==> src/rtl/raddr_gen_2d_pkg.sv <==
// rtl/raddr_gen_2d_pkg.sv - shared constants for the 2D read-address generator
package raddr_gen_2d_pkg;

   // One-hot walker states
   localparam logic [2:0] ST_IDLE  = 3'b001;
   localparam logic [2:0] ST_SEND  = 3'b010;
   localparam logic [2:0] ST_DRAIN = 3'b100;

   // Defaults for the data path geometry
   localparam int BEAT_BYTES_DEF = 128;
   localparam int AXI_LEN_W      = 8;

   // Credit counter width; covers limits up to 15 outstanding bursts
   localparam int CREDIT_W = 4;

endpackage

==> src/rtl/raddr_credit_cnt.sv <==
// rtl/raddr_credit_cnt.sv - outstanding-burst up/down counter with limit flag
module raddr_credit_cnt
   import raddr_gen_2d_pkg::*;
#(
   parameter int MAX_OUTSTANDING = 4
) (
   input  logic clk,
   input  logic rst,
   input  logic inc,
   input  logic dec,
   output logic credit_ok_next,
   output logic empty_next
);

   localparam logic [CREDIT_W-1:0] LIMIT   = CREDIT_W'(MAX_OUTSTANDING);
   localparam logic [CREDIT_W-1:0] CNT_TOP = '1;

   logic [CREDIT_W-1:0] cnt_q;
   logic [CREDIT_W-1:0] cnt_d;

   // Next count: simultaneous inc/dec cancel, never wrap past either end
   always_comb begin
      cnt_d = cnt_q;
      if (inc && !dec && (cnt_q != CNT_TOP)) begin
         cnt_d = cnt_q + CREDIT_W'(1);
      end else if (dec && !inc && (cnt_q != '0)) begin
         cnt_d = cnt_q - CREDIT_W'(1);
      end
   end

   // Count register
   always_ff @(posedge clk or posedge rst) begin
      if (rst) begin
         cnt_q <= '0;
      end else begin
         cnt_q <= cnt_d;
      end
   end

   // Flags look at the post-update count so the walker reacts this cycle
   assign credit_ok_next = (cnt_d < LIMIT);
   assign empty_next     = (cnt_d == '0);

endmodule

==> src/rtl/raddr_gen_2d.sv <==
// rtl/raddr_gen_2d.sv - AXI read-address generator walking a 2D burst rectangle
module raddr_gen_2d
   import raddr_gen_2d_pkg::*;
#(
   parameter int ADDR_W          = 64,
   parameter int LEN_W           = AXI_LEN_W,
   parameter int DIM_W           = 10,
   parameter int BEAT_BYTES      = BEAT_BYTES_DEF,
   parameter int MAX_OUTSTANDING = 4
) (
   input  logic              clk,
   input  logic              rst,
   input  logic              start_pulse,
   input  logic [ADDR_W-1:0] source_address,
   input  logic [ADDR_W-1:0] row_stride,
   input  logic [DIM_W-1:0]  col_num,
   input  logic [DIM_W-1:0]  row_num,
   input  logic [LEN_W-1:0]  burst_len,
   output logic [ADDR_W-1:0] m_axi_araddr,
   output logic [LEN_W-1:0]  m_axi_arlen,
   output logic              m_axi_arvalid,
   input  logic              m_axi_arready,
   input  logic              rd_burst_done,
   output logic              busy,
   output logic              done
);

   localparam int BEAT_SHIFT = $clog2(BEAT_BYTES);

   logic [2:0]        state_q,    state_d;
   logic [ADDR_W-1:0] araddr_q,   araddr_d;
   logic [LEN_W-1:0]  arlen_q,    arlen_d;
   logic              arvalid_q,  arvalid_d;
   logic              busy_q,     busy_d;
   logic              done_q,     done_d;
   logic [DIM_W-1:0]  col_q,      col_d;
   logic [DIM_W-1:0]  row_q,      row_d;
   logic [ADDR_W-1:0] row_base_q, row_base_d;
   logic [ADDR_W-1:0] stride_q,   stride_d;
   logic [DIM_W-1:0]  col_num_q,  col_num_d;
   logic [DIM_W-1:0]  row_num_q,  row_num_d;

   logic              hs;
   logic              credit_ok_next;
   logic              empty_next;
   logic [ADDR_W-1:0] burst_bytes;
   logic [ADDR_W-1:0] next_row_base;

   assign hs            = arvalid_q && m_axi_arready;
   assign burst_bytes   = (ADDR_W'(arlen_q) + ADDR_W'(1)) << BEAT_SHIFT;
   assign next_row_base = row_base_q + stride_q;

   raddr_credit_cnt #(
      .MAX_OUTSTANDING (MAX_OUTSTANDING)
   ) u_credit (
      .clk            (clk),
      .rst            (rst),
      .inc            (hs),
      .dec            (rd_burst_done),
      .credit_ok_next (credit_ok_next),
      .empty_next     (empty_next)
   );

   // Walker: latch the job, step column/row on each handshake, drain credits
   always_comb begin
      state_d    = state_q;
      araddr_d   = araddr_q;
      arlen_d    = arlen_q;
      arvalid_d  = arvalid_q;
      busy_d     = busy_q;
      done_d     = 1'b0;
      col_d      = col_q;
      row_d      = row_q;
      row_base_d = row_base_q;
      stride_d   = stride_q;
      col_num_d  = col_num_q;
      row_num_d  = row_num_q;
      case (state_q)
         ST_IDLE: begin
            if (start_pulse) begin
               araddr_d   = source_address;
               row_base_d = source_address;
               stride_d   = row_stride;
               col_num_d  = col_num;
               row_num_d  = row_num;
               arlen_d    = burst_len;
               col_d      = '0;
               row_d      = '0;
               busy_d     = 1'b1;
               arvalid_d  = credit_ok_next;
               state_d    = ST_SEND;
            end
         end
         ST_SEND: begin
            if (hs) begin
               if (col_q != col_num_q) begin
                  araddr_d  = araddr_q + burst_bytes;
                  col_d     = col_q + DIM_W'(1);
                  arvalid_d = credit_ok_next;
               end else if (row_q != row_num_q) begin
                  row_base_d = next_row_base;
                  araddr_d   = next_row_base;
                  col_d      = '0;
                  row_d      = row_q + DIM_W'(1);
                  arvalid_d  = credit_ok_next;
               end else begin
                  arvalid_d = 1'b0;
                  state_d   = ST_DRAIN;
               end
            end else if (!arvalid_q) begin
               // Credit is only consulted while arvalid is low, so a raised
               // arvalid is never withdrawn before its handshake
               arvalid_d = credit_ok_next;
            end
         end
         ST_DRAIN: begin
            if (empty_next) begin
               done_d  = 1'b1;
               busy_d  = 1'b0;
               state_d = ST_IDLE;
            end
         end
         default: begin
            state_d   = ST_IDLE;
            arvalid_d = 1'b0;
            busy_d    = 1'b0;
         end
      endcase
   end

   // State and datapath registers; reset abandons any walk in progress
   always_ff @(posedge clk or posedge rst) begin
      if (rst) begin
         state_q    <= ST_IDLE;
         araddr_q   <= '0;
         arlen_q    <= '0;
         arvalid_q  <= 1'b0;
         busy_q     <= 1'b0;
         done_q     <= 1'b0;
         col_q      <= '0;
         row_q      <= '0;
         row_base_q <= '0;
         stride_q   <= '0;
         col_num_q  <= '0;
         row_num_q  <= '0;
      end else begin
         state_q    <= state_d;
         araddr_q   <= araddr_d;
         arlen_q    <= arlen_d;
         arvalid_q  <= arvalid_d;
         busy_q     <= busy_d;
         done_q     <= done_d;
         col_q      <= col_d;
         row_q      <= row_d;
         row_base_q <= row_base_d;
         stride_q   <= stride_d;
         col_num_q  <= col_num_d;
         row_num_q  <= row_num_d;
      end
   end

   assign m_axi_araddr  = araddr_q;
   assign m_axi_arlen   = arlen_q;
   assign m_axi_arvalid = arvalid_q;
   assign busy          = busy_q;
   assign done          = done_q;

endmodule

==> config.mk <==
export PLATFORM = ihp-sg13g2
export DESIGN_NAME = raddr_gen_2d
export DESIGN_NICKNAME = d
export VERILOG_FILES = /design/src/rtl/raddr_gen_2d_pkg.sv /design/src/rtl/raddr_credit_cnt.sv /design/src/rtl/raddr_gen_2d.sv
export SDC_FILE = /design/constraint.sdc
export NUM_CORES = 1
export LEC_CHECK = 0
export BUFFER_PORTS_ARGS = -buffer_cell sg13g2_buf_2
export CAP_MARGIN = 20
export CORE_UTILIZATION = 58
export CTS_BUF_LIST = sg13g2_buf_8 sg13g2_buf_16
export DETAILED_ROUTE_END_ITERATION = 7
export PLACE_DENSITY = 0.8
export SYNTH_ARGS = -nofsm -noshare
export SYNTH_HDL_FRONTEND = slang
export SYNTH_HIERARCHICAL = 1
export SYNTH_SLANG_ARGS = --single-unit
==> constraint.sdc <==
create_clock -name clk -period 5.7 [get_ports clk]
set_clock_uncertainty 0.15 [all_clocks]
set_input_delay 0.285 -clock clk [delete_from_list [all_inputs] [get_ports clk]]
set_output_delay 0.285 -clock clk [all_outputs]
set_load 0.05 [all_outputs]
Yosys cells after proc, flatten, opt, wreduce, memory -nomap -nowiden
Index checks and enable logic that the tools add are counted.
Operators by class
  add/subtract/negate cells: 7
  multiply operators: 0
  div/mod/pow operators: 0
  order comparisons: 1
  equal/unequal tests: 13
  shifts and indexed selects: 0
  multiplexer cells: 36
  bitwise gates (word level): 2
  reductions and logical operators: 16
Operators with widths (count)
  2-to-1 mux 64 bit: 6
  one-hot mux 64 bit (2 select lines): 2
  2-to-1 mux 10 bit: 7
  adder 64 x 16 -> 64 bit: 1
  adder 64 bit: 1
  one-hot mux 10 bit (2 select lines): 2
  adder 10 x 1 -> 10 bit, second input constant: 2
  != test 10 bit: 2
  2-to-1 mux 3 bit: 5
  != test 2 bit, second input constant: 5
  AND reduction 5 bit: 2
  adder 8 x 1 -> 9 bit, second input constant: 1
  2-to-1 mux 1 bit: 9
  one-hot mux 3 bit (3 select lines): 1
  2-to-1 mux 4 bit: 2
  one-hot mux 1 bit (3 select lines): 2
  logical AND 1 bit: 5
  adder 4 x 1 -> 4 bit, second input constant: 1
  zero test 4 bit: 1
  < comparator 4 x 3 -> 1 bit, second input constant: 1
  != test 4 bit, second input constant: 1
  AND reduction 2 bit: 2
  AND reduction 4 bit: 1
  nonzero test 4 bit: 1
  other kinds (10): 12
Storage, ports and cells
  register bits: 250
  latch bits: 0
  memory bits (writable): 0
  ROM bits: 0
  input bits: 161
  memories kept: 0

Longest topological paths before layout
Gate-level depths: netlist of the first run.
  depth after elaboration: 11
  gate-level depth with buffers: 21

Cells and area by module
The synthesis of the first run kept the hierarchy.
Modules (own cells, without submodules)
  raddr_gen_2d: instances 1, cells each 2304, area each 32232.2 µm²
  raddr_credit_cnt: instances 1, cells each 52, area each 662.1 µm²

Least setup slack after synthesis of the first run
Ideal clock, no wire load.
  kind: register to register
  from: register arlen_q[0], in the netlist m_axi_arlen[0]
  to: register araddr_q[63], in the netlist m_axi_araddr[63]
  library setup time: 0.139 ns
  data arrival time: 2.394 ns
  data required time: 5.411 ns
  path slack: 3.017 ns
  stages on the path, launching flop included: 20
  buffers on the path: 5
  path through: dfrbpq_1 -> buf_4 -> o21ai_1 -> a221oi_1 -> buf_2 -> a21o_1 -> a21o_1 -> a21o_1 -> a221oi_1 -> buf_1 -> or3_1 -> buf_2 -> nor3_1 -> and2_1 -> buf_2 -> and4_1 -> nand3_1 -> a21oi_1 -> nor2_1 -> a221oi_1
On the way
  word-level cells in the longest chain between the ends: 5
Ends and longest elaborated chain
  from (decl): line raddr_gen_2d.sv:32  | logic [LEN_W-1:0] arlen_q, arlen_d;
  from (signal assigned): line raddr_gen_2d.sv:149  | arlen_q <= arlen_d;
  adder 8 x 1 -> 9 bit: line raddr_gen_2d.sv:50  | assign burst_bytes = (ADDR_W'(arlen_q) + ADDR_W'(1)) << BEAT_SHIFT;
  adder 64 x 16 -> 64 bit: line raddr_gen_2d.sv:97  | araddr_d = araddr_q + burst_bytes;
  2-to-1 mux 64 bit: line raddr_gen_2d.sv:96  | if (col_q != col_num_q) begin
  2-to-1 mux 64 bit: line raddr_gen_2d.sv:95  | if (hs) begin
  one-hot mux 64 bit (2 select lines): line raddr_gen_2d.sv:78  | case (state_q)
  to (signal assigned): line raddr_gen_2d.sv:148  | araddr_q <= araddr_d;
  to (decl): line raddr_gen_2d.sv:31  | logic [ADDR_W-1:0] araddr_q, araddr_d;
No other way between the ends. The select of a mux whose other input is x is not followed.
A chain may end at the register's enable or synchronous reset.

Final worst setup path of the first run
  from: register stride_q[2]
  to: register araddr_q[62], in the netlist m_axi_araddr[62]
On the way
  word-level cells in the longest chain between the ends: 5
Ends and longest elaborated chain
  from (decl): line raddr_gen_2d.sv:39  | logic [ADDR_W-1:0] stride_q, stride_d;
  from (signal assigned): line raddr_gen_2d.sv:156  | stride_q <= stride_d;
  adder 64 bit: line raddr_gen_2d.sv:51  | assign next_row_base = row_base_q + stride_q;
  2-to-1 mux 64 bit: line raddr_gen_2d.sv:100  | end else if (row_q != row_num_q) begin
  2-to-1 mux 64 bit: line raddr_gen_2d.sv:96
  2-to-1 mux 64 bit: line raddr_gen_2d.sv:95
  one-hot mux 64 bit (2 select lines): line raddr_gen_2d.sv:78
No other way between the ends. The select of a mux whose other input is x is not followed.

==> impl_metrics.sql, run 1 <==
INSERT INTO impl_metrics (metric_group, metric, value, unit) VALUES
('synth', 'synth_flop_cell', 'sg13g2_dfrbpq_1', ''),
('synth', 'seq_area_frac_synth', '0.372', ''),
('finish', 'num_antenna_cells', '0', ''),
('grt', 'maximum_number_of_pins_on_one_net_before_global_route_repair', '9', ''),
('synth', 'synth-seq-cells', '250', ''),
('drt', 'avgRoutedWirePerCell', '30.5', 'µm'),
('clock_tree', 'clock_tree.root_cell', 'sg13g2_buf_8', ''),
('worst_hold_path', 'min_path_type', 'primary input to flip-flop', ''),
('placed_design', 'post-place-cells', '2456', ''),
('synth', 'syn-num-nets', '2517', ''),
('synth', 'cells_after_synth', '2356', ''),
('synth', 'syn_avg_cell_area', '14.0', 'µm²'),
('sta', 'timing_worst_slew_pin_value', '0.776', 'ns'),
('floorplan', 'die_height', '273', 'µm'),
('drt', 'route.detailed.drc', '0', ''),
('placed_design', 'hpwl', '61300', 'µm'),
('sta', 'final-max-slew-violation-count', '0', ''),
('drt', 'via_count', '17500', ''),
('synth', 'synth.cell_area', '32900', 'µm²'),
('clock_tree', 'htree_levels', '3', ''),
('floorplan', 'design.die.area', '74600', 'µm²'),
('worst_setup_path', 'slowest_delay', '0.46', 'ns'),
('worst_setup_path', 'worst_path_most_repeated_cell', 'sg13g2_a221oi_1', ''),
('drt', 'drt-vias-per-instance', '6.94', ''),
('status', 'run_status', 'finished, final reports clean', ''),
('pwr', 'power.leakage', '1460', 'nW'),
('synth', 'yosysUniqueCellTypes', '38', ''),
('grt', 'first_global_vias', '16700', ''),
('drt', 'drt-total-wl', '76700', 'µm'),
('sta', 'worst_slew_margin_rel', '0.691', ''),
('grt', 'grt_pass1_wl', '115000', 'µm'),
('grt', 'grt_antenna_before_repair', '0', ''),
('job', 'cap_violations', '0', ''),
('sta', 'fmaxAchievable', '295', 'MHz'),
('drt', 'drt_iter0_markers', '1382', ''),
('floorplan', 'placement_rows', '62', ''),
('pwr', 'share_clk_of_total_power', '0.143', ''),
('worst_setup_path', 'critPathTopFamily', 'compound AO/OA/AOI/OAI gates', ''),
('clock_tree', 'tritoncts_clock_tree', 'built', ''),
('finish', 'finalInstanceArea', '35700', 'µm²'),
('worst_setup_path', 'critPathRequiredTime', '5.72', 'ns'),
('placed_design', 'gpl_wtd_cong', '0.537', ''),
('placed_design', 'placed_cell_area', '33700', 'µm²'),
('finish', 'post_route_cells_drive_above_1_share', '0.117', ''),
('pwr', 'powerDensity', '292', 'nW/µm²'),
('pwr', 'power.net_switching', '4.13', 'mW'),
('synth', 'synth_warn', '4', ''),
('floorplan', 'num_io_pins', '236', ''),
('floorplan', 'floorplan.tapcells', '0', ''),
('sta', 'hold_viol', '0', ''),
('drt', 'firstDrtPassIters', '5', ''),
('pwr', 'max-vdd-ir-drop', '3.51', 'mV'),
('clock_tree', 'post_cts.resized_instances', '0', ''),
('grt', 'congestion_overflow_gr', '0', ''),
('pwr', 'total_design_power', '10.4', 'mW'),
('worst_setup_path', 'crit_path_start_kind', 'flip-flop', ''),
('pwr', 'seq_power_share', '0.396', ''),
('worst_setup_path', 'worst-path-max-fanout', '8', ''),
('clock_tree', 'clock-sinks', '250', ''),
('sta', 'unrepaired_setup_endpoints_after_global_routing', 'no', ''),
('worst_setup_path', 'timing.critical_path.to_type', 'flip-flop', ''),
('worst_setup_path', 'critical_path_arrival', '3.41', 'ns'),
('floorplan', 'width_of_the_die', '273', 'µm'),
('worst_setup_path', 'cp_slowest_cell', 'sg13g2_a221oi_1', ''),
('finish', 'num-nets-final', '2681', ''),
('floorplan', 'floorplan.initialDensity', '0.591', ''),
('grt', 'groute.usage.overall', '0.130', ''),
('finish', 'area_growth_syn_to_layout', '8.64', '%'),
('sta', 'final_critical_path_time_including_i_o_delays_and_setup', '3.39', 'ns'),
('worst_setup_path', 'criticalPathCategory', 'flip-flop to flip-flop', ''),
('sta', 'finalCritPeriodShare', '0.595', '');
state kept, by name, indices dropped and copies added (netlist names):
| name | cells |
|---|---|
| col_q | 10 |
| u_credit/cnt_q | 4 |
| m_axi_arvalid | 1 |
| row_num_q | 10 |
| stride_q | 64 |
| row_q | 10 |
| m_axi_araddr | 64 |
| col_num_q | 10 |
| row_base_q | 64 |
| state_q | 3 |
| m_axi_arlen | 8 |
| busy | 1 |
| done | 1 |
cell families (layout without fill, tap and decap cells):
family,after synthesis,after routing,share of synthesized area
simple gates,770,770,0.201
compound gates,619,619,0.187
buf+inv,416,579,0.0971
flops,250,250,0.372
xor+xnor,210,210,0.0927
mux,91,91,0.0502
synthesized netlist by cell type, types with 47 or more instances:
library cell     count  share of area
sg13g2_nor2_1      195          0.043
sg13g2_a22oi_1      69          0.023
sg13g2_a221oi_1     48          0.021
sg13g2_nand3_1      82          0.023
sg13g2_mux2_1       91          0.050
sg13g2_xnor2_1     107          0.047
sg13g2_nand2_1     233          0.051
sg13g2_dfrbpq_1    250           0.37
sg13g2_inv_1       105          0.017
sg13g2_xor2_1      103          0.045
sg13g2_buf_1       248          0.055
sg13g2_a21oi_1     175          0.048
sg13g2_nor3_1       47          0.013
sg13g2_o21ai_1     285          0.079
sg13g2_and2_1       49          0.014
power by group through the flow:
stage	Clock [mW]	Combinational (mW)	Sequential (mW)
final	1.49	4.82	4.13
after global routing	1.55	5.25	4.22
after CTS	1.49	4.75	4.12
after detailed placement	0	4.70	4.13
after global placement	0	4.58	4.09
after floorplan	0	3.85	4.09
layout by cell type, fill, tap and decap left out, drive strengths merged, types with 18 or more instances in the layout:
cell type    count
inv            106
nand2b          27
a22oi           69
or2             26
a221oi          48
nor2           196
dlygate4sd3     21
o21ai          285
and2            50
a21o            40
buf            452
nand2          236
a21oi          177
mux2            91
dfrbpq         250
nor4            18
nand4           22
nor3            51
xor2           103
nand3           82
xnor2          107
metal layers:
layer   wire [µm]  share of wire  vias to the layer above  GRT usage
Metal1          -              -                     8475          -
Metal2      37300           0.49                     8108      0.321
Metal3      33500           0.44                      890      0.203
Metal4       5790          0.075                       19    0.00984
Metal5        110         0.0014                        -          0
per-stage QoR:
step	hold WS, ns	utilization	worst slack, ns
2_1_floorplan	0.132	-	0.899
6_report	0.0240	0.642	2.31
3_5_place_dp	0.137	0.605	2.40
5_1_grt	0.000135	0.642	2.05
3_3_place_gp	0.140	0.605	2.56
4_1_cts	0.000862	0.639	2.37
worst paths after layout:
path                                                   from                            to  slack, ns  cells after the start
worst min register to register  m_axi_araddr[2]$_DFFE_PP0P_   m_axi_araddr[2]$_DFFE_PP0P_       0.15                      2
worst min-delay path                         row_stride[26]      stride_q[26]$_DFFE_PP0P_       0.02                      3
worst max-delay path                stride_q[2]$_DFFE_PP0P_  m_axi_araddr[62]$_DFFE_PP0P_       2.31                     14
min in group asynchronous                               rst   u_credit/cnt_q[2]$_DFF_PP0_       0.13                      2
max in group asynchronous                               rst      stride_q[61]$_DFFE_PP0P_       3.91                      7
worst max register to register      stride_q[2]$_DFFE_PP0P_  m_axi_araddr[62]$_DFFE_PP0P_       2.31                     14
worst register-to-register path: stages (launching register included):
cell             delay, ns
sg13g2_dfrbpq_1       0.27
sg13g2_nand2_1        0.08
sg13g2_a221oi_1       0.22
sg13g2_nor3_2         0.13
sg13g2_a21o_2         0.19
sg13g2_a221oi_1       0.22
sg13g2_or4_1          0.25
sg13g2_a221oi_1       0.26
sg13g2_a221oi_1       0.46
sg13g2_a21oi_2        0.22
sg13g2_o21ai_1        0.32
sg13g2_nand2_2        0.10
sg13g2_a221oi_1       0.19
sg13g2_a21oi_2        0.11
sg13g2_nor3_2         0.10
cell type report:
type / count / area (µm²)
Clock buffer: 42 / 1710
Fill cell: 2833 / 19900
Inverter: 106 / 582
Multi-Input combinational cell: 1690 / 17500
Sequential cell: 250 / 12200
Timing Repair Buffer: 431 / 3740
timing repair:
item	in CTS	in global routing
hold buffers	13	8
endpoints found under the hold margin	13	8
setup buffers	0	0
Note: power is estimated with default switching activity, not from simulation.
==> run 2: changes to the inputs <==
--- a/config.mk
+++ b/config.mk
@@ -5,12 +5,13 @@
 export SDC_FILE = /design/constraint.sdc
 export NUM_CORES = 1
 export LEC_CHECK = 0
+export ABC_AREA = 1
 export BUFFER_PORTS_ARGS = -buffer_cell sg13g2_buf_2
 export CAP_MARGIN = 20
-export CORE_UTILIZATION = 58
+export CORE_UTILIZATION = 53
 export CTS_BUF_LIST = sg13g2_buf_8 sg13g2_buf_16
 export DETAILED_ROUTE_END_ITERATION = 7
-export PLACE_DENSITY = 0.8
+export PLACE_DENSITY = 0.78
 export SYNTH_ARGS = -nofsm -noshare
 export SYNTH_HDL_FRONTEND = slang
 export SYNTH_HIERARCHICAL = 1
==> constraint.sdc (replaced) <==
create_clock -name clk -period 2.9 [get_ports clk]
set_clock_uncertainty 0.15 [all_clocks]
set_input_delay 0.145 -clock clk [delete_from_list [all_inputs] [get_ports clk]]
set_output_delay 0.145 -clock clk [all_outputs]
set_load 0.05 [all_outputs]
==> run 2 against run 1 <==
The run now ends with setup timing unresolved. Critical endpoint is now m_axi_araddr[43]$_DFFE_PP0P_. Synthesized cell count shrank 8.4%. Highest routed layer unchanged. Setup slack got worse by 3.3 ns. Die area fell by 3.0%.
==> impl_metrics.sql, run 2 <==
INSERT INTO impl_metrics (metric_group, metric, value, unit) VALUES
('grt', 'congestion_overflow_gr', '0', ''),
('floorplan', 'design.die.area', '72400', 'µm²'),
('pwr', 'power.leakage', '1290', 'nW'),
('clock_tree', 'tritoncts.num_buffers', '41', ''),
('sta', 'final_critical_path_time_including_i_o_delays_and_setup', '3.85', 'ns'),
('placed_design', 'io_buffer_count', '235', ''),
('finish', 'most-common-layout-cells', 'sg13g2_buf_1 (369), sg13g2_inv_1 (315), sg13g2_buf_2 (268)', ''),
('floorplan', 'width_of_the_die', '269', 'µm'),
('synth', 'synth-seq-cells', '250', ''),
('status', 'run_status', 'complete, but fails checks', ''),
('synth', 'cells_after_synth', '2158', ''),
('floorplan', 'core-area', '53900', 'µm²'),
('drt', 'drt-total-wl', '77100', 'µm'),
('sta', 'finalCritPeriodShare', '1.33', ''),
('grt', 'first_global_vias', '17200', ''),
('clock_tree', 'htree_levels', '3', ''),
('clock_tree', 'clock-sinks', '250', ''),
('finish', 'final_common_cell', 'sg13g2_buf_1', ''),
('drt', 'wl_metal4', '6730', 'µm'),
('worst_setup_path', 'crit_path_start_kind', 'flip-flop', ''),
('synth', 'yosysTopAreaCellShare', '0.422', ''),
('synth', 'yosysUniqueCellTypes', '34', ''),
('job', 'cap_violations', '0', ''),
('sta', 'worst_slew_margin_rel', '0.808', ''),
('finish', 'num_antenna_cells', '0', ''),
('grt', 'groute.usage.overall', '0.135', ''),
('sta', 'final-max-slew-violation-count', '0', ''),
('worst_setup_path', 'worst_path_most_repeated_cell', 'sg13g2_nand2_2', ''),
('sta', 'timing_worst_slew_pin_value', '0.482', 'ns'),
('synth', 'yosys.cell_count.top_type', 'sg13g2_inv_1', ''),
('floorplan', 'floorplan.tapcells', '0', ''),
('finish', 'final_util', '0.707', ''),
('drt', 'drt-vias-per-instance', '6.13', ''),
('synth', 'synthDominantAreaCellType', 'sg13g2_dfrbpq_1', ''),
('worst_setup_path', 'timing.critical_path.to_type', 'flip-flop', ''),
('drt', 'route.detailed.drc', '0', ''),
('finish', 'final_cells', '2893', ''),
('grt', 'grt_antenna_before_repair', '0', ''),
('drt', 'firstDrtPassIters', '5', ''),
('floorplan', 'die_height', '269', 'µm'),
('finish', 'num-nets-final', '3055', ''),
('clock_tree', 'clkSlewWorstSetupHoldPaths', '0.03', 'ns'),
('sta', 'drv_fanout', '0', ''),
('floorplan', 'placement_rows', '61', ''),
('worst_hold_path', 'min_path_type', 'primary input to flip-flop', ''),
('drt', 'via_count', '17700', ''),
('worst_setup_path', 'critical_path_arrival', '3.85', 'ns'),
('finish', 'finalInstanceArea', '38100', 'µm²'),
('synth', 'syn-num-nets', '2319', ''),
('clock_tree', 'clock_tree.buffer_depth', '3', ''),
('status', 'failed_checks', 'setup timing', ''),
('floorplan', 'num_io_pins', '236', ''),
('sta', 'timing.final.ws_setup', '-0.952', 'ns'),
('worst_setup_path', 'critPathRequiredTime', '2.90', 'ns'),
('synth', 'synth_flop_cell', 'sg13g2_dfrbpq_1', ''),
('finish', 'post_route_cells_drive_above_1_share', '0.181', ''),
('placed_design', 'post-place-cells', '2595', ''),
('worst_setup_path', 'worst_r2r_startpoint', 'm_axi_arlen[0]$_DFFE_PP0P_', ''),
('clock_tree', 'tritoncts_clock_tree', 'built', ''),
('placed_design', 'gpl_wtd_cong', '0.534', ''),
('synth', 'synth.cell_area', '29000', 'µm²'),
('synth', 'yosys-top-cells-count', 'sg13g2_inv_1 (325), sg13g2_nand2_1 (297), sg13g2_dfrbpq_1 (250), sg13g2_a21oi_1 (227), sg13g2_nor2_1 (225)', ''),
('pwr', 'max-vdd-ir-drop', '23.7', 'mV'),
('drt', 'ant_nets', '0', ''),
('floorplan', 'floorplan.initialDensity', '0.539', ''),
('synth', 'synth_simple_gate_area_frac', '0.230', ''),
('placed_design', 'place_ws', '-0.645', 'ns'),
('synth', 'post_synth_mux_area_share', '0.0544', ''),
('drt', 'metal3_length', '31500', 'µm'),
('sta', 'fmaxAchievable', '260', 'MHz'),
('worst_setup_path', 'slowest_delay', '0.20', 'ns'),
('pwr', 'powerDensity', '538', 'nW/µm²'),
('synth', 'synth_warn', '4', ''),
('synth', 'syn_avg_cell_area', '13.5', 'µm²'),
('drt', 'drt_iter0_markers', '1436', ''),
('finish', 'area_growth_syn_to_layout', '31.2', '%'),
('worst_setup_path', 'criticalPathCategory', 'flip-flop to flip-flop', ''),
('worst_setup_path', 'startpoint', 'm_axi_arlen[0]$_DFFE_PP0P_', ''),
('sta', 'unrepaired_setup_endpoints_after_global_routing', 'yes', ''),
('clock_tree', 'worstSkewPairLatency', '0.30', 'ns'),
('grt', 'maximum_number_of_pins_on_one_net_before_global_route_repair', '9', ''),
('worst_setup_path', 'worst-path-max-fanout', '4', ''),
('synth', 'seq_area_frac_synth', '0.422', ''),
('placed_design', 'placed_cell_area', '32800', 'µm²'),
('worst_setup_path', 'cp_slowest_cell', 'sg13g2_dfrbpq_2', ''),
('drt', 'avgRoutedWirePerCell', '26.7', 'µm'),
('synth', 'synth_comb_area_leader', 'simple AND/OR/NAND/NOR gates', ''),
('synth', 'ys_top_cells_by_area', 'sg13g2_dfrbpq_1 (42%), sg13g2_nand2_1 (7.4%), sg13g2_a21oi_1 (7.1%), sg13g2_inv_1 (6.1%), sg13g2_nor2_1 (5.6%)', ''),
('pwr', 'total_design_power', '20.5', 'mW'),
('worst_hold_path', 'hold_start', 'source_address[11]', ''),
('sta', 'setup_viol', '58', ''),
('drt', 'metal2Wirelength', '38900', 'µm'),
('synth', 'post_synth_xor_area_fraction', '0.0375', ''),
('clock_tree', 'clock_tree.root_cell', 'sg13g2_buf_8', ''),
('synth', 'synthesized_area_fraction_occupied_by_ao_oa_aoi_and_oai_cells', '0.169', ''),
('placed_design', 'hpwl', '55600', 'µm'),
('grt', 'grt_pass1_wl', '117000', 'µm'),
('sta', 'hold_viol', '0', '');
-- run 2: repair_timing --
item                                   CTS  global route
hold buffers                           145             1
setup buffers                           94            86
gates resized for setup                 24            90
endpoints found under the hold margin  192             1
pin swaps                               25            75
gates cloned                             0             0
setup endpoints to repair               54            73
-- run 2: area by class of cell --
| cell class | instances | area [µm²] |
|---|---|---|
| sequential | 250 | 12300 |
| timing repair buffer | 788 | 7600 |
| fill | 2443 | 15800 |
| clock buffer | 42 | 1710 |
| multi-input combinational | 1483 | 14700 |
| inverter | 330 | 1820 |
-- run 2: logic make-up after synthesis --
group,count (synthesis)
simple gates,811
flops,250
compound gates,510
xor+xnor,75
mux,87
buf+inv,425
-- run 2: routing by layer --
layer | GRT usage | vias to the layer above | part of all wire
Metal1 | - | 8704 | -
Metal2 | 0.344 | 8074 | 0.50
Metal3 | 0.197 | 945 | 0.41
Metal4 | 0.0138 | 8 | 0.087
Metal5 | 0 | - | 0.00041
-- run 2: final timing paths --
check / end / slack [ns] / cells after the start
max: m_axi_araddr[43]$_DFFE_PP0P_ / -0.95 / 38
max reg2reg: m_axi_araddr[43]$_DFFE_PP0P_ / -0.95 / 38
max in group asynchronous: row_base_q[44]$_DFFE_PP0P_ / 1.23 / 7
min reg2reg: m_axi_araddr[6]$_DFFE_PP0P_ / 0.15 / 2
min in group asynchronous: m_axi_arvalid$_DFFE_PP0P_ / 0.33 / 3
min: row_base_q[11]$_DFFE_PP0P_ / 0.02 / 5
-- run 2: metrics by stage --
stage          hold WS (ns)  setup TNS [ns]
2_1_floorplan        0.0944          -11.26
3_3_place_gp          0.141          -11.14
3_5_place_dp          0.140          -18.11
4_1_cts             0.00231          -20.45
5_1_grt              0.0152          -44.65
6_report             0.0163          -28.44
-- run 2: where the power goes --
group / total (mW) / switching (mW) / internal (mW)
sequential: 7.71 / 0.875 / 6.83
combinational: 9.88 / 6.05 / 3.82
clock: 2.92 / 1.04 / 1.88
total: 20.5 / 7.97 / 12.5
-- run 2: critical path, delay by kind of cell (launching register included) --
kind / cells / cell delay [ns]
AOI/OAI and AO/OA: 6 / 0.61
DFF: 1 / 0.20
xor gates and xnor gates: 1 / 0.10
buffers and inverters: 7 / 0.60
and+or+nand+nor: 24 / 2.05
==> run 3: changes to the inputs <==
--- a/config.mk
+++ b/config.mk
@@ -11,6 +11,7 @@
 export CORE_UTILIZATION = 53
 export CTS_BUF_LIST = sg13g2_buf_8 sg13g2_buf_16
 export DETAILED_ROUTE_END_ITERATION = 7
+export MAX_ROUTING_LAYER = Metal4
 export PLACE_DENSITY = 0.78
 export SYNTH_ARGS = -nofsm -noshare
 export SYNTH_HDL_FRONTEND = slang
==> run 3 against run 2 <==
The flow still finishes with violations (setup timing). Critical path depth stayed put. Highest routed layer is now Metal4. Sequential power hardly changed. Final cell count down 0.10%. Die area did not move. Total power up 0.22%. Register-to-register slack better by 0.05 ns.
==> impl_metrics.sql, run 3 (synthesis results as in run 2) <==
INSERT INTO impl_metrics (metric_group, metric, value, unit) VALUES
('worst_setup_path', 'criticalPathCategory', 'flip-flop to flip-flop', ''),
('pwr', 'powerDensity', '539', 'nW/µm²'),
('drt', 'ant_nets', '0', ''),
('floorplan', 'placement_rows', '61', ''),
('grt', 'groute.usage.overall', '0.186', ''),
('sta', 'hold_viol', '0', ''),
('clock_tree', 'htree_levels', '3', ''),
('floorplan', 'core-area', '53900', 'µm²'),
('drt', 'drt-total-wl', '76900', 'µm'),
('worst_setup_path', 'cp_slowest_cell', 'sg13g2_dfrbpq_2', ''),
('finish', 'number_of_fill_cells_in_the_layout', '2435', ''),
('sta', 'setup_viol', '59', ''),
('worst_setup_path', 'critPathRequiredTime', '2.90', 'ns'),
('grt', 'gr-usage-metal3', '0.197', ''),
('grt', 'grt_util_metal4', '0.0152', ''),
('placed_design', 'gpl_wtd_cong', '0.666', ''),
('pwr', 'max-vdd-ir-drop', '23.6', 'mV'),
('floorplan', 'floorplan.initialDensity', '0.539', ''),
('drt', 'route.detailed.drc', '0', ''),
('grt', 'grt_antenna_before_repair', '0', ''),
('worst_setup_path', 'timing.critical_path.to_type', 'flip-flop', ''),
('grt', 'grt_pass1_wl', '118000', 'µm'),
('drt', 'firstDrtPassIters', '7', ''),
('drt', 'drt_iter0_markers', '1363', ''),
('sta', 'finalCritPeriodShare', '1.31', ''),
('worst_setup_path', 'slowest_delay', '0.20', 'ns'),
('clock_tree', 'clock_tree.buffer_depth', '3', ''),
('sta', 'final_critical_path_time_including_i_o_delays_and_setup', '3.80', 'ns'),
('sta', 'worst_slew_margin_rel', '0.812', ''),
('worst_setup_path', 'crit_path_start_kind', 'flip-flop', ''),
('drt', 'avgRoutedWirePerCell', '26.6', 'µm'),
('placed_design', 'hpwl', '55600', 'µm'),
('sta', 'drv_fanout', '0', ''),
('sta', 'timing_worst_slew_pin_value', '0.471', 'ns'),
('sta', 'timing.final.ws_setup', '-0.903', 'ns'),
('status', 'failed_checks', 'setup timing', ''),
('clock_tree', 'clock_tree.root_cell', 'sg13g2_buf_8', ''),
('worst_setup_path', 'crit_buf_inv', '7', ''),
('grt', 'maximum_number_of_pins_on_one_net_before_global_route_repair', '9', ''),
('placed_design', 'post-place-cells', '2595', ''),
('drt', 'via_count', '17800', ''),
('finish', 'num-nets-final', '3052', ''),
('floorplan', 'design.die.area', '72400', 'µm²'),
('pwr', 'total_design_power', '20.6', 'mW'),
('floorplan', 'num_io_pins', '236', ''),
('job', 'cap_violations', '0', ''),
('worst_hold_path', 'min_path_type', 'primary input to flip-flop', ''),
('grt', 'grt-busiest-layer', 'Metal2', ''),
('grt', 'first_global_vias', '17300', ''),
('clock_tree', 'clkSlewWorstSetupHoldPaths', '0.03', 'ns'),
('finish', 'area_growth_syn_to_layout', '31.2', '%'),
('clock_tree', 'tritoncts.num_buffers', '41', ''),
('sta', 'unrepaired_setup_endpoints_after_global_routing', 'yes', ''),
('sta', 'fmaxAchievable', '263', 'MHz'),
('clock_tree', 'worstSkewPairLatency', '0.29', 'ns'),
('worst_setup_path', 'critical_path_arrival', '3.80', 'ns'),
('drt', 'drt-vias-per-instance', '6.16', ''),
('finish', 'post_route_cells_drive_above_1_share', '0.182', ''),
('grt', 'global_route.usage.metal2', '0.343', ''),
('finish', 'final_cells', '2890', ''),
('finish', 'num_antenna_cells', '0', ''),
('floorplan', 'die_height', '269', 'µm'),
('finish', 'final_common_cell', 'sg13g2_buf_1', ''),
('worst_setup_path', 'worst_path_most_repeated_cell', 'sg13g2_nand2_2', ''),
('worst_setup_path', 'path_depth', '38', ''),
('worst_hold_path', 'worst_hold_path.num_cells', '5', ''),
('placed_design', 'io_buffer_count', '235', ''),
('floorplan', 'width_of_the_die', '269', 'µm'),
('pwr', 'power.leakage', '1290', 'nW'),
('worst_setup_path', 'r2r_cells', '38', ''),
('worst_setup_path', 'ff2ff_setup_slack', '-0.90', 'ns'),
('clock_tree', 'clock-sinks', '250', ''),
('status', 'run_status', 'complete, but fails checks', ''),
('worst_setup_path', 'critPathTopFamily', 'simple AND/OR/NAND/NOR gates', ''),
('worst_setup_path', 'worst-path-max-fanout', '4', ''),
('floorplan', 'floorplan.tapcells', '0', ''),
('sta', 'final-max-slew-violation-count', '0', ''),
('finish', 'most-common-layout-cells', 'sg13g2_buf_1 (368), sg13g2_inv_1 (315), sg13g2_buf_2 (265)', ''),
('clock_tree', 'tritoncts_clock_tree', 'built', ''),
('grt', 'congestion_overflow_gr', '0', '');
-- run 3: cell types whose count changed in the layout (fill, tap and decap cells not counted), sizes merged --
cell and delta:
dlygate4sd3 -1, buf -2
-- run 3: cell type report --
| type | count | area, µm² | share of cell area |
|---|---|---|---|
| clock buffers | 42 | 1710 | 0.0449 |
| inverters | 330 | 1820 | 0.0479 |
| multi-input cells | 1483 | 14700 | 0.386 |
| flip-flops and latches | 250 | 12300 | 0.322 |
| repair buffers | 785 | 7600 | 0.199 |
-- run 3: timing repair --
| item | in CTS | in global routing |
|---|---|---|
| endpoints found under the hold margin | 192 | 0 |
| hold buffers | 145 | 0 |
| setup endpoints to repair | 54 | 73 |
| pin swaps | 25 | 77 |
| cloned | 0 | 0 |
| setup buffers | 94 | 88 |
| gates resized for setup | 24 | 93 |
-- run 3: tightest hold or removal path, delay by kind of cell --
kind / cells / cell delay (ns)
and+or+nand+nor: 1 / 0.05
buffers and inverters: 2 / 0.12
AOI/OAI and AO/OA: 2 / 0.12
-- run 3: per-stage QoR --
step / TNS, ns / hold WS (ns) / util / instance area, µm² / worst slack (ns)
2_1_floorplan: -11.26 / 0.0944 / - / 29200 / -0.613
3_3_place_gp: -11.14 / 0.141 / 0.608 / 32800 / -0.482
3_5_place_dp: -18.11 / 0.140 / 0.608 / 32800 / -0.645
4_1_cts: -20.45 / 0.00231 / 0.698 / 37600 / -0.635
5_1_grt: -45.48 / 0.000692 / 0.707 / 38100 / -1.18
6_report: -27.74 / 0.0218 / 0.707 / 38100 / -0.903
-- run 3: per-layer routing --
| metal | up-vias | wire length [µm] |
|---|---|---|
| Metal5 | - | 0 |
| Metal4 | 0 | 6580 |
| Metal3 | 959 | 31300 |
| Metal2 | 8155 | 39000 |
| Metal1 | 8697 | - |
-- run 3: final timing paths --
kind	from	end
max	m_axi_arlen[0]$_DFFE_PP0P_	m_axi_araddr[43]$_DFFE_PP0P_
min	source_address[11]	row_base_q[11]$_DFFE_PP0P_
min reg2reg	m_axi_araddr[6]$_DFFE_PP0P_	m_axi_araddr[6]$_DFFE_PP0P_
max in group asynchronous	rst	row_base_q[44]$_DFFE_PP0P_
min in group asynchronous	rst	m_axi_arvalid$_DFFE_PP0P_
max reg2reg	m_axi_arlen[0]$_DFFE_PP0P_	m_axi_araddr[43]$_DFFE_PP0P_
-- run 3: power breakdown --
group          switching (mW)  internal, mW
combinational            6.06          3.86
sequential              0.879          6.83
clock                    1.04          1.88
